**config.mk**
```make
export PLATFORM = ihp-sg13g2
export DESIGN_NAME = int_ctrl
export DESIGN_NICKNAME = d
export VERILOG_FILES = /design/src/rtl/int_ctrl.sv
export SDC_FILE = /design/constraint.sdc
export NUM_CORES = 1
export LEC_CHECK = 0
export BUFFER_PORTS_ARGS = -buffer_cell sg13g2_buf_4
export CORE_AREA = 18 18 81 84
export DETAILED_ROUTE_END_ITERATION = 16
export DIE_AREA = 0 0 99 102
export PLACE_DENSITY = 0.51
export SKIP_LAST_GASP = 1
export SLEW_MARGIN = 20
export SYNTH_ARGS = -nofsm -noshare
export SYNTH_HDL_FRONTEND = slang
export SYNTH_SLANG_ARGS = --single-unit
```
**constraint.sdc**
```tcl
create_clock -name clk -period 0.9 [get_ports clk]
set_input_delay 0.18 -clock clk [delete_from_list [all_inputs] [get_ports clk]]
set_output_delay 0.18 -clock clk [all_outputs]
set_load 0.05 [all_outputs]
```
**src/rtl/int_ctrl.sv**
```systemverilog
`default_nettype none
// ============================================================================
// Module  : int_ctrl
// Brief   : Single-source edge-triggered interrupt controller driving the CPU
//           entry sequence (request, PC save/flush, vector load, service).
// Rev     : 1.0  initial release
// ============================================================================
module int_ctrl #(
  parameter int unsigned SYNC_STAGES = 2,      // legal range 2..4
  parameter logic [7:0]  VEC_PTR     = 8'h01
) (
  input  logic       clk,
  input  logic       rstn,
  input  logic       int_sig,
  input  logic       int_en,
  input  logic       instr_done,
  input  logic       int_ack,
  input  logic       rti,
  output logic       int_req,
  output logic       pc_save,
  output logic       flush,
  output logic       vec_sel,
  output logic [7:0] vec_ptr,
  output logic       in_service,
  output logic       pending,
  output logic       overrun
);

  typedef enum logic [2:0] {
    S_IDLE    = 3'd0,
    S_REQ     = 3'd1,
    S_SAVE    = 3'd2,
    S_VECTOR  = 3'd3,
    S_SERVICE = 3'd4
  } state_t;

  state_t                 r_state;
  state_t                 w_next;
  logic [SYNC_STAGES-1:0] r_sync;
  logic                   r_hist;
  logic [SYNC_STAGES:0]   r_fill;
  logic                   r_pending;
  logic                   r_overrun;
  logic                   w_edge;
  logic                   w_ack_clr;
  logic                   w_rti_take;

  // r_fill tracks which stages hold a genuine post-reset sample, so a line
  // already high when reset is released is never mistaken for a rising edge.
  always_ff @(posedge clk or negedge rstn) begin
    if (!rstn) begin
      r_sync <= '0;
      r_hist <= 1'b0;
      r_fill <= '0;
    end else begin
      r_sync <= {r_sync[SYNC_STAGES-2:0], int_sig};
      r_hist <= r_sync[SYNC_STAGES-1];
      r_fill <= {r_fill[SYNC_STAGES-1:0], 1'b1};
    end
  end

  assign w_edge     = r_sync[SYNC_STAGES-1] & ~r_hist & r_fill[SYNC_STAGES];
  assign w_ack_clr  = (r_state == S_REQ) && int_ack;
  assign w_rti_take = (r_state == S_SERVICE) && rti;

  // An edge arriving with the clearing ack becomes the next request, not a loss.
  always_ff @(posedge clk or negedge rstn) begin
    if (!rstn) begin
      r_pending <= 1'b0;
      r_overrun <= 1'b0;
    end else begin
      if (w_ack_clr) begin
        r_pending <= w_edge;
      end else if (w_edge) begin
        r_pending <= 1'b1;
      end
      if (w_rti_take) begin
        r_overrun <= 1'b0;
      end
      if (w_edge && r_pending && !w_ack_clr) begin
        r_overrun <= 1'b1;
      end
    end
  end

  always_ff @(posedge clk or negedge rstn) begin
    if (!rstn) begin
      r_state <= S_IDLE;
    end else begin
      r_state <= w_next;
    end
  end

  always_comb begin
    w_next     = r_state;
    int_req    = 1'b0;
    pc_save    = 1'b0;
    flush      = 1'b0;
    vec_sel    = 1'b0;
    in_service = 1'b0;
    unique case (r_state)
      S_IDLE: begin
        if (r_pending && int_en && instr_done) begin
          w_next = S_REQ;
        end
      end
      S_REQ: begin
        int_req = 1'b1;
        if (int_ack) begin
          w_next = S_SAVE;
        end else if (!int_en) begin
          w_next = S_IDLE;
        end
      end
      S_SAVE: begin
        pc_save = 1'b1;
        flush   = 1'b1;
        w_next  = S_VECTOR;
      end
      S_VECTOR: begin
        vec_sel = 1'b1;
        w_next  = S_SERVICE;
      end
      S_SERVICE: begin
        in_service = 1'b1;
        if (rti) begin
          w_next = S_IDLE;
        end
      end
      default: begin
        w_next = S_IDLE;
      end
    endcase
  end

  assign pending = r_pending;
  assign overrun = r_overrun;
  assign vec_ptr = VEC_PTR;

endmodule
`default_nettype wire

```
Word-level counts from Yosys, hierarchy flattened

Cells that the tools add are included.

Bitwise operators: 3
Muxes and demuxes: 13
Reduce and logical (&&, ||, !) cells: 11
Equality and inequality tests: 7

Operators with widths:

| cell                                           | count |
|---|---|
| case mux 3 bit (5 select lines)                | 1 |
| two-way mux 3 bit                              | 4 |
| two-way mux 1 bit                              | 8 |
| == test 3 x 2 -> 1 bit (second input constant) | 2 |
| logical AND 1 bit                              | 6 |
| != test 2 bit (second input constant)          | 2 |
| nonzero test 2 bit                             | 2 |
| == test 3 x 1 -> 1 bit (second input constant) | 1 |
| == test 3 bit (second input constant)          | 1 |
| zero test 3 bit                                | 1 |
| != test 3 bit (second input constant)          | 1 |
| AND reduction 3 bit                            | 1 |
| bitwise AND 1 bit                              | 2 |
| zero test 1 bit                                | 1 |
| inverter 1 bit                                 | 1 |

Input bits: 7
Output and inout port bits: 15
Register bits after elaboration: 11

Logic depth before layout (Yosys ltp)

Gate-level depths: netlist of the first run.

Word-level depth: 6
Gate-level depth with buffers: 4
Gate-level depth less buffers: 4

Worst setup path before layout of the first run

No wires, ideal clock.

Kind: reg-to-output
Start: register r_state[2]
End: output port pc_save
Stages on the path, launching flop included: 4
Arrival: 929 ps
Slack: -209 ps
Cell sequence: dfrbpq_1 nand2b_1 nor2_1 buf_1

Word-level cells in the longest chain between the ends: 2

Ends and longest elaborated chain:

| what                   | line | text |
|---|---|---|
| start, declared        | 37   | `state_t r_state;` |
| start signal, assigned | 90   | `r_state <= w_next;` |
| == test 3 x 2 -> 1 bit | --   |  |
| two-way mux 1 bit      | --   |  |
| end, declared          | 20   | `output logic pc_save,` |

No other way between the ends.

Worst setup path after layout of the first run

Start: register r_state[2]
End: output port pc_save

Word-level cells in the longest chain between the ends: 2

Ends and longest elaborated chain:

| what                   | line | text |
|---|---|---|
| == test 3 x 2 -> 1 bit | 101  | `unique case (r_state)` |
| two-way mux 1 bit      | 101  |  |

No other way between the ends.

==> results of run 1 <==
-- critical path: cells and delay by family, from the launching register on --
kind | cells | cell delay [ns]
flip-flops | 1 | 0.20
buffers and inverters | 1 | 0.12
AND/OR/NAND/NOR | 2 | 0.24
-- cell usage in the layout (no fill, tap or decap), types with 2 or more instances in the layout --
master / instances
sg13g2_buf_1: 4
sg13g2_buf_2: 4
sg13g2_buf_4: 9
sg13g2_buf_8: 4
sg13g2_dfrbpq_1: 8
sg13g2_dfrbpq_2: 3
sg13g2_inv_1: 3
sg13g2_inv_2: 2
sg13g2_nor2_2: 2
sg13g2_o21ai_1: 3
sg13g2_tiehi: 2
sg13g2_tielo: 7
-- cell families after synthesis --
kind of cell,count (synthesis)
buf+inv,14
compound gates,5
simple gates,12
flops,11
other cells,2
-- through the flow --
step,setup WS (ns),hold WS (ns),instances,setup TNS [ns]
floorplan,-0.0380,0.184,51,-0.0853
CTS,-0.0338,0.0937,63,-0.0674
global placement,0.156,0.184,56,0
finish,0.00506,0.0997,64,0
global route,-0.0625,0.0760,64,-0.226
detailed placement,0.144,0.184,56,0
-- state kept, by name, indices dropped and copies added, names as in the netlist --
| name | count |
|---|---|
| pending | 1 |
| r_sync | 2 |
| r_state | 3 |
| r_fill | 3 |
| overrun | 1 |
| r_hist | 1 |
-- repair_timing --
item,4_1_cts,5_1_grt
pin swaps,1,3
setup endpoints to repair,5,5
hold buffers,0,0
setup buffers,3,1
gates resized for setup,8,3
-- metal layers --
metal | vias up | track usage [%] | part of all wire (%)
Metal1 | 171 | - | -
Metal2 | 132 | 5.31 | 55
Metal3 | 2 | 3.72 | 44
Metal4 | 0 | 0 | 0.69
Metal5 | - | 0 | 0
-- worst max-delay path by stage --
stage	to	slack, ns
after global routing	in_service	-0.06
after detailed placement	vec_sel	0.14
after floorplan	int_req	-0.04
after CTS	pc_save	-0.03
after global placement	vec_sel	0.16
final	pc_save	0.005
-- power groups by stage --
stage          sequential (µW)  clock, µW  combinational, µW
6_report                   850        162                622
3_3_place_gp               850          0                532
2_1_floorplan              912          0                287
3_5_place_dp               853          0                536
4_1_cts                    847        169                618
5_1_grt                    862        193                667
-- final cells by class --
cell class	instances	share of cell area (%)
clock buffers	3	2.42
clock inverters	1	0.485
inverters	5	3.23
multi-input cells	17	16.2
flip-flops and latches	11	48.5
tie cells	9	5.82
repair buffers	18	23.4
==> reports/summary.md, run 1 <==
The cell with the largest stage delay on the worst path was sg13g2_dfrbpq_2. Traced cell by cell, the critical path runs through nand2b_2, nor2_2, buf_8. Synthesis handed over a netlist of 44 instances. The post-synthesis to final-layout area growth came out at 36.9%.

The via count of the first global-routing pass is 349. The nature of the critical path startpoint was a flop. STA classifies the critical path endpoint as an output port. Number of tap cells added at floorplan: 0. For this block, the initial DRC count from the detailed router was 25. The total half-perimeter wirelength after legalization and detailed placement was 1200 µm. The summed instance area of the synthesized netlist is 820 µm², and the number of cells on the worst hold path is 1.

Data on the critical path arrives at its endpoint at 0.71 ns. Endpoint required time on the critical path: 0.72 ns. The worst register-to-register path has a depth of 5. Dividing total power by cell area gives a power density of 1460 nW/µm². Critical path launch point: r_state[2]$_DFFE_PN0P_. Average vias per placed instance: 4.77.

Worst flop-to-flop path startpoint: r_state[2]$_DFFE_PN0P_. The net switching fraction of the power is 31.6%, and the final number of max-transition violations is 0. After synthesis, the largest family of logic cells by area is simple AND/OR/NAND/NOR gates. The later pin in the worst-skew pair is clocked with a latency of 0.16 ns. Once the floorplan was initialized, standard cells occupied 20.5% of the core. Pin placement for this block handled 22 I/O pins. The detail route stage leaves a number of antenna-violating nets equal to 0. The congestion estimate from routability-driven global placement came to 0.476. The share of total power dissipated in sequential elements is 52.0%.

The largest net degree at the start of global routing came out at 9. For this run, the slowest stage of the critical path takes 0.20 ns. For hold timing, the worst endpoint is r_sync[0]$_DFF_PN0_. The synthesized netlist devotes 14.6% of its cell area to simple gates.

After synthesis, the mean cell area works out to 18.6 µm². The class of the tightest hold or removal check is input pin to flop. Setup repair after global routing could not meet its margin everywhere. For the placement row count, the log shows 17.

Per report_power, the clock group accounts for 9.9% of the total. The post-synthesis register bit count was 11. The first detailed-routing pass ran for 4 iterations.

After clock tree synthesis, the clock-pin slew on the worst setup and hold paths is 0.06 ns. The top achievable clock speed was 1.12 GHz. In this run the critical register-to-register path is captured at r_state[2]$_DFFE_PN0P_. The logs give 0 for the total of max-cap violations and 0 for the number of inserted diodes. The sequential cells in the finished layout cover a total of 544 µm². The register-to-register path setup slack is 0.16 ns. The tools report the max-fanout violation count as 0.

The run finished with clean final reports. The number of warnings reported in the yosys synthesis log was 1; the internal power was 1120 µW. For this design, the sink count on the clock tree is 11. For the Metal2 layer wirelength in the final routing, the log shows 788 µm. The run gives 1 as the H-tree depth.

After layout, the worst path uses 99.4% of the clock period. The relative contribution of combinational cells to total power came out at 38.1%. The full die area was 10,100 µm².

For this design the total switching power over the nets is 516 µW. The parity-gate share of the synthesized area counting xor and xnor cells is 0%, and the slew at the pin closest to its max-slew limit is 0.117 ns. The total Metal3 wirelength after detailed routing was 640 µm. sg13g2_dfrbpq_1 takes more of the synthesized area than any other cell. The final layout contains 72 nets.

The run gives 19 as the post-synthesis cell type count. Dividing the detail-routed wire length by the instance count gives 22.5 µm. By startpoint and endpoint, the worst setup path is classified as flop to output port.

Measured on the finished design, the core utilization comes to 28.0%. The total leakage power is 0.186 µW, and the y dimension of the die is 102 µm. The initial antenna violation count was 0; the total length of routed wires was 1440 µm.

The compound-gate portion of the synthesized area was 5.97%; the area taken by multi-input logic gates was 181 µm². Summed over its instances, the top area cell type makes up 65.7% of the synthesized netlist area. The clock arrives with 0.00313 ns of skew. The tools report the amount of wire on Metal4 after detailed routing as 10 µm.

Ranked by total cell area, the synthesized netlist is headed by sg13g2_dfrbpq_1, sg13g2_buf_1, sg13g2_o21ai_1, sg13g2_inv_1, sg13g2_nand2b_1. Count of final hold-check violations: 0. The dominant cell by count in the synthesized netlist was sg13g2_dfrbpq_1. The tools report the design area as 1120 µm².

The run gives 1010 µm² as the cell area after placement. The first global-routing pass estimated 2300 µm of wire. Counting the fill cells in the layout gives 282.

The post-route netlist has 42.2% of its cells at a drive strength greater than 1. For this run, design rule violations remaining after detail routing come to 0. The count of input and output buffers was 13. The share of the Yosys chip area taken by registers is 65.7%. The tree is rooted in a sg13g2_buf_2. The smallest clock period supported by the final layout is computed as 0.895 ns. Setup violations remaining at the end of the flow were counted as 0. Clock tree synthesis inserted a total of 3 buffers.

The maximum net fanout on the critical path was 3; the overflow left after global routing was 0. The placeable core area came out at 4010 µm². In the global route stage, overall resource usage came out at 2.22%. The relative slew slack came out at 95.3%. The maximum buffer depth of the clock tree came out at 2. For this run, the leading register cell type out of synthesis is sg13g2_dfrbpq_1. Multiplexer cells account for 0% of the synthesized area.

The startpoint of the worst hold path is int_sig. TritonCTS built the clock tree. The x dimension of the die was 99 µm. The completed layout was analyzed and its total power is 1630 µW.

The final route contains 305 vias. The worst-case IR drop observed on VDD is 4.35 mV. By count the netlist is led by sg13g2_dfrbpq_1, sg13g2_buf_1, sg13g2_inv_1, sg13g2_o21ai_1.
Power figures use the tool's default switching activity.
==> run 2: changes to the inputs <==
--- a/config.mk
+++ b/config.mk
@@ -9,6 +9,7 @@
 export CORE_AREA = 18 18 81 84
 export DETAILED_ROUTE_END_ITERATION = 16
 export DIE_AREA = 0 0 99 102
+export GPL_TIMING_DRIVEN = 0
 export PLACE_DENSITY = 0.51
 export SKIP_LAST_GASP = 1
 export SLEW_MARGIN = 20
==> reports/summary.md, run 2 (synthesis results as in run 1) <==
The share of the core filled with cells is 31.0%. STA classifies the critical path startpoint as a flop. Setup violations remaining at the end of the flow were counted as 2. The floorplan step set the die height to 102 µm. STA puts the critical path data required time at 0.72 ns. For this floorplan the total number of well-tap instances is 0. The tools report the accumulated negative setup slack as -0.0196 ns. For this design the ratio of total power to cell area is 1380 nW/µm². The run gives 12.2 mV as the maximum vdd drop. The worst setup skew after layout came out at 0.000692 ns. For the number of buffers inserted by hold repair at cts, the log shows 0. The family with the most delay on the worst path is flip-flops.

The first detailed-routing pass took 3 iterations. Per report_power, the clock group accounts for 9.7% of the total. The most common cell after layout, fill and taps aside is sg13g2_buf_1. Placement row count: 17.

The run finished, with violations left. The largest single stage delay on the critical path is 0.20 ns. The largest registers in the layout are r_fill (3), r_state (3), r_sync (2). The count of input and output buffers is 13, and the layout net count is 88. The x dimension of the die came out at 99 µm. Per report_power, the combinational group accounts for 40.7% of the total. Leaving out fill and tap cells, the most frequent cells in the layout are sg13g2_buf_1, sg13g2_buf_4, sg13g2_dfrbpq_1. The total Metal3 wirelength after detailed routing is 697 µm.

For the overflow left after global routing, the log shows 0. TritonCTS created 3 clock buffers. For this run, the top clock speed supported by timing is 1.09 GHz. For the initial antenna violation count, the log shows 0. The H-tree depth is 1. The total half-perimeter wirelength after legalization and detailed placement was 1230 µm.

For this run, design rule violations remaining after detail routing come to 0. The master cell of the clock root buffer was sg13g2_buf_2. The logs give 0 for the max-fanout violation count and 11 for the clock net sink count. The min-delay analysis places its worst path in the category input pin to flop.

The critical path runs through a total of 4 cells. The total I/O pin count was 22; the count of final hold-check violations was 0. For this block, wires on Metal2 add up to 932 µm. The final-layout worst hold slack was 0.0981 ns. Once detail routing completed, the nets flagged for antenna violations numbered 0. The run gives 0 as the final number of max-transition violations. The run gives 4010 µm² as the placeable core area. The detailed router finished its first iteration with 15 violations. The worst path needs 0.919 ns of the cycle, external delays included.

Cell with the largest stage delay on the worst path: sg13g2_dfrbpq_2. The routed layout has 344 vias. TritonCTS built the clock tree. Maximum buffer depth of the clock tree: 2. Entering global routing, the biggest net connects 9 pins. For the switching power, the log shows 546 µW.

The area taken by multi-input logic gates is 181 µm². Along the worst path, the maximum fanout reaches 3. The tools report the amount of wire on Metal4 after detailed routing as 0 µm. The arrival time reported for the critical path endpoint is 0.74 ns. STA classifies the critical path endpoint as an output port. The area growth from synthesis to layout is 51.3%.

For the number of inserted diodes, the log shows 0. Setup repair after global routing could not meet its margin everywhere. The run gives -0.0187 ns as the final worst setup slack. The worst setup path is of the flop to output port kind. After detailed routing, the number of vias per cell comes to 4.30. The checks that failed: negative setup slack.

Traced cell by cell, the critical path runs through nand2b_2, buf_2, nor2_2, buf_8. The global-route wire length before repair is 2480 µm, and the pre-CTS setup slack is 0.0975 ns. After clock tree synthesis, the clock-pin slew on the worst setup and hold paths is 0.06 ns. For the pin with the worst max-slew slack, the measured transition is 0.212 ns.

The tools report the total of max-cap violations as 0. The buffering stage count on the worst path with inverters included was 2. In this run, flip-flops and latches consume 49.6% of the power. The run gives 20.5% as the starting utilization of the core area. Number of filler instances in the final layout: 277.

After detailed routing, the average wire length per cell comes to 20.4 µm. The worst pin sits at a relative slew slack of 91.5%. The net switching fraction of the power was 31.8%; the weighted congestion reported at the end of routability-driven placement was 0.475. In the finished design, the share of the clock period the worst path needs comes to 102%.

The number of cells traversed by the worst register-to-register path came out at 8. Of the cells placed in the final design, the portion with a size suffix greater than 1 is 35.0%. The internal power was 1170 µW; the via count of the first global-routing pass was 377. The analysis attributes to cell leakage a power of 0.180 µW. The tools report the sequential cell area in the final layout as 544 µm². After detailed routing, the total wire length is 1630 µm. The number of cells on the worst hold path was 1.

The logs give 0.16 ns for the clock latency reported for the late side of the worst-skew pair and 2.40% for the overall fraction of global-route tracks in use. The run gives 10,100 µm² as the full die area.
[run 2: changes by cell type in the layout (fill, tap and decap cells not counted)]
cell	change
sg13g2_buf_2	+2
sg13g2_buf_1	+14
sg13g2_inv_1	+1
sg13g2_inv_2	-1
[run 2: power by group through the flow]
stage	registers, µW	clock network, µW	logic (µW)
4_1_cts	850	173	669
3_5_place_dp	854	0	546
2_1_floorplan	912	0	287
5_1_grt	858	195	746
6_report	852	167	699
3_3_place_gp	850	0	542
[run 2: final timing paths]
kind	start	to	slack, ns
worst max-delay path	r_state[2]$_DFFE_PN0P_	vec_sel	-0.02
worst min-delay path	int_sig	r_sync[0]$_DFF_PN0_	0.1
worst max register to register	r_state[2]$_DFFE_PN0P_	r_state[1]$_DFFE_PN0P_	0.01
worst min register to register	r_sync[0]$_DFF_PN0_	r_sync[1]$_DFF_PN0_	0.20
max in group asynchronous	rstn	overrun$_DFFE_PN0P_	0.43
min in group asynchronous	rstn	r_state[1]$_DFFE_PN0P_	0.20
[run 2: final cells by class]
| type | instances | area share (%) |
|---|---|---|
| plain buffers | 9 | 5.41 |
| clock buffers | 3 | 2.19 |
| clock inverters | 1 | 0.439 |
| inverters | 5 | 2.78 |
| multi-input cells | 17 | 14.6 |
| flip-flops and latches | 11 | 43.9 |
| tie cells | 9 | 5.26 |
| repair buffers | 25 | 25.4 |
[run 2: through the flow]
stage	cells	area, µm²	total power, µW
after global routing	80	1240	1800
after detailed placement	65	1070	1400
after floorplan	51	875	1200
after CTS	77	1210	1690
final	80	1240	1720
after global placement	64	1060	1390
[run 2: layer usage]
layer / share of wire, % / up-vias / track usage (%)
Metal5: 0 / - / 0
Metal4: 0 / 0 / 0
Metal3: 43 / 0 / 4.01
Metal2: 57 / 141 / 5.74
Metal1: - / 203 / -
[run 2: worst reg2reg max path, stage by stage (launching register included)]
cell,delay (ns)
sg13g2_dfrbpq_2,0.20
sg13g2_nand2b_2,0.11
sg13g2_nor2_2,0.07
sg13g2_buf_1,0.08
sg13g2_buf_1,0.06
sg13g2_buf_1,0.07
sg13g2_buf_1,0.06
sg13g2_buf_1,0.06
sg13g2_nand2b_1,0.06
[run 2: repair_timing]
item,CTS,global route
pin swaps,1,3
setup buffers,8,4
resized for setup,8,4
setup endpoints to repair,5,6
==> run 3: changes to the inputs <==
--- a/config.mk
+++ b/config.mk
@@ -11,6 +11,7 @@
 export DIE_AREA = 0 0 99 102
 export GPL_TIMING_DRIVEN = 0
 export PLACE_DENSITY = 0.51
+export SKIP_CTS_REPAIR_TIMING = 1
 export SKIP_LAST_GASP = 1
 export SLEW_MARGIN = 20
 export SYNTH_ARGS = -nofsm -noshare
==> reports/summary.md, run 3 (synthesis results as in run 1) <==
Across all register-to-register paths, the minimum setup slack is -0.01 ns. Leaving out fill and tap cells, the most frequent cells in the layout are sg13g2_buf_1, sg13g2_buf_4, sg13g2_dfrbpq_1. The DRC violation count after routing was 0. The via count of the first global-routing pass was 338.

Setup repair after global routing could not meet its margin everywhere. The total I/O pin count is 22. The floorplan step set the die height to 102 µm. The die covers 10,100 µm².

The destination of the critical timing path is vec_sel. The post-synthesis to final-layout area growth is 52.2%, and the slew at the pin closest to its max-slew limit is 0.210 ns. The most common cell after layout, fill and taps aside is sg13g2_buf_1. Clock tree synthesis selected as its root buffer the cell sg13g2_buf_2.

The routed length per placed instance was 20.0 µm. After detailed routing, the total wire length is 1620 µm. The logs give 0.75 ns for the arrival time reported for the critical path endpoint and 1230 µm for the total half-perimeter wirelength after legalization and detailed placement. The tools report the initial antenna violation count as 0. Tracing the worst setup path back leads to its startpoint at r_state[2]$_DFFE_PN0P_. The final non-filler cell total was 81. The flow ran to the end, but the final reports show violations. Final worst setup slack: -0.0279 ns. In this run, the number of DRC markers left after iteration 0 of detailed routing was 9. The run gives 0 as the count of final hold-check violations. Of the cells placed in the final design, the portion with a size suffix greater than 1 is 34.6%. Once detail routing completed, the nets flagged for antenna violations numbered 0. The net count of the finished layout is 89. TritonCTS built the clock tree. On the final layout, the worst clock skew is 0.00253 ns. The x dimension of the die was 99 µm. The placeable core area was 4010 µm²; the via count was 332. In this run the tool buffered the top-level ports with 13 buffer cells. Once placement finished, the instance area stood at 1070 µm². On the final layout, the worst hold slack is 0.0998 ns. Nature of the critical path startpoint: a flop. After clock tree synthesis, the clock-pin slew on the worst setup and hold paths is 0.06 ns.

For the weighted congestion reported at the end of routability-driven placement, the log shows 0.475. The placement row count is 17. The H-tree depth is 1. The analysis attributes to cell leakage a power of 0.180 µW. The finished cells cover 1250 µm².

For the total setup violations reported at the end of the flow, the log shows 4. The relative slew slack is 91.6%, and the average vias per placed instance is 4.10. For the finished layout, the period the worst path requires is 0.928 ns.

In this run the worst path has a maximum fanout of 4. Overflow left after global routing: 0. The worst setup path is captured at an output port. The tools report the terminus of the critical flop-to-flop path as r_state[1]$_DFFE_PN0P_. The total of max-cap violations came out at 0. The checks that failed: negative setup slack. Once the floorplan was initialized, standard cells occupied 20.5% of the core. Including well taps, the total number of placed cells is 65. The largest registers in the layout are r_fill (3), r_state (3), r_sync (2). For the top achievable clock speed, the log shows 1.08 GHz. Entering global routing, the biggest net connects 9 pins. Clock tree synthesis inserted a total of 3 buffers. The pre-antenna-repair detailed-routing pass consisted of 4 iterations. Total Metal3 wirelength after detailed routing: 683 µm.

During tapcell insertion the tool placed 0 well taps. The logs give 0 for the max-fanout violation count and 2.21% for the overall fraction of global-route tracks in use. The final number of max-transition violations came out at 0.

The tightest min-delay check is of the input pin to flop type. The clock net sink count came out at 11. Clock latency reported for the late side of the worst-skew pair: 0.16 ns.

The share of the clock period used by the worst path works out to 103%. The worst register-to-register path has a depth of 8. The power per cell area was 1380 nW/µm². Worst setup path category: flop to output port. For the global-route wire length before repair, the log shows 2260 µm. Across the VDD grid, the largest voltage drop is 9.60 mV. The accumulated negative setup slack was -0.0834 ns; the endpoint required time on the critical path was 0.72 ns.

The number of antenna diodes in the final layout is 0. The detailed router put a total of 939 µm of wire on Metal2. The worst flop-to-flop path startpoint is r_state[2]$_DFFE_PN0P_. The maximum buffer depth of the clock tree was 2; the amount of wire on Metal4 after detailed routing was 0 µm.
run 3: changes by cell type in the layout (fill, tap and decap cells not counted):
| cell | change |
|---|---|
| sg13g2_buf_1 | +1 |
run 3: worst min-delay path by stage:
stage / slack [ns] / cells past startpoint / end / start
finish: 0.1 / 1 / r_sync[0]$_DFF_PN0_ / int_sig
global route: 0.08 / 1 / r_sync[0]$_DFF_PN0_ / int_sig
CTS: 0.09 / 1 / r_sync[0]$_DFF_PN0_ / int_sig
detailed placement: 0.18 / 0 / r_sync[1]$_DFF_PN0_ / r_sync[0]$_DFF_PN0_
global placement: 0.19 / 0 / r_sync[1]$_DFF_PN0_ / r_sync[0]$_DFF_PN0_
floorplan: 0.18 / 0 / r_fill[1]$_DFF_PN0_ / r_fill[0]$_DFF_PN0_
run 3: report_power, final:
part / internal (µW) / switching (µW)
Sequential: 795 / 57.9
Combinational: 312 / 392
Clock: 69.9 / 97.6
Total: 1180 / 547
run 3: per-stage QoR:
stage,util [%],worst slack [ns],total power [µW]
floorplan,-,-0.0380,1200
global placement,26.5,0.116,1390
detailed placement,26.7,0.0975,1400
CTS,27.5,-0.101,1570
global route,31.1,-0.0868,1800
finish,31.1,-0.0279,1720
run 3: metal layers:
metal	GRT usage [%]	part of all wire [%]	vias up
Metal1	-	-	206
Metal5	0	0	-
Metal2	5.03	58	126
Metal3	3.90	42	0
Metal4	0	0	0
run 3: layout make-up:
class | instances | area (µm²)
Multi-Input combinational cell | 17 | 181
Sequential cell | 11 | 544
Timing Repair Buffer | 26 | 323
Tie cell | 9 | 65.3
Fill cell | 271 | 2760
Buffer | 9 | 67.1
Clock buffer | 3 | 27.2
Clock inverter | 1 | 5.44
Inverter | 5 | 34.5
run 3: worst max-delay path: stages (launching register included):
cell and delay (ns):
sg13g2_dfrbpq_2 0.21, sg13g2_nand2b_2 0.12, sg13g2_buf_2 0.08, sg13g2_nor2_2 0.08, sg13g2_buf_8 0.10
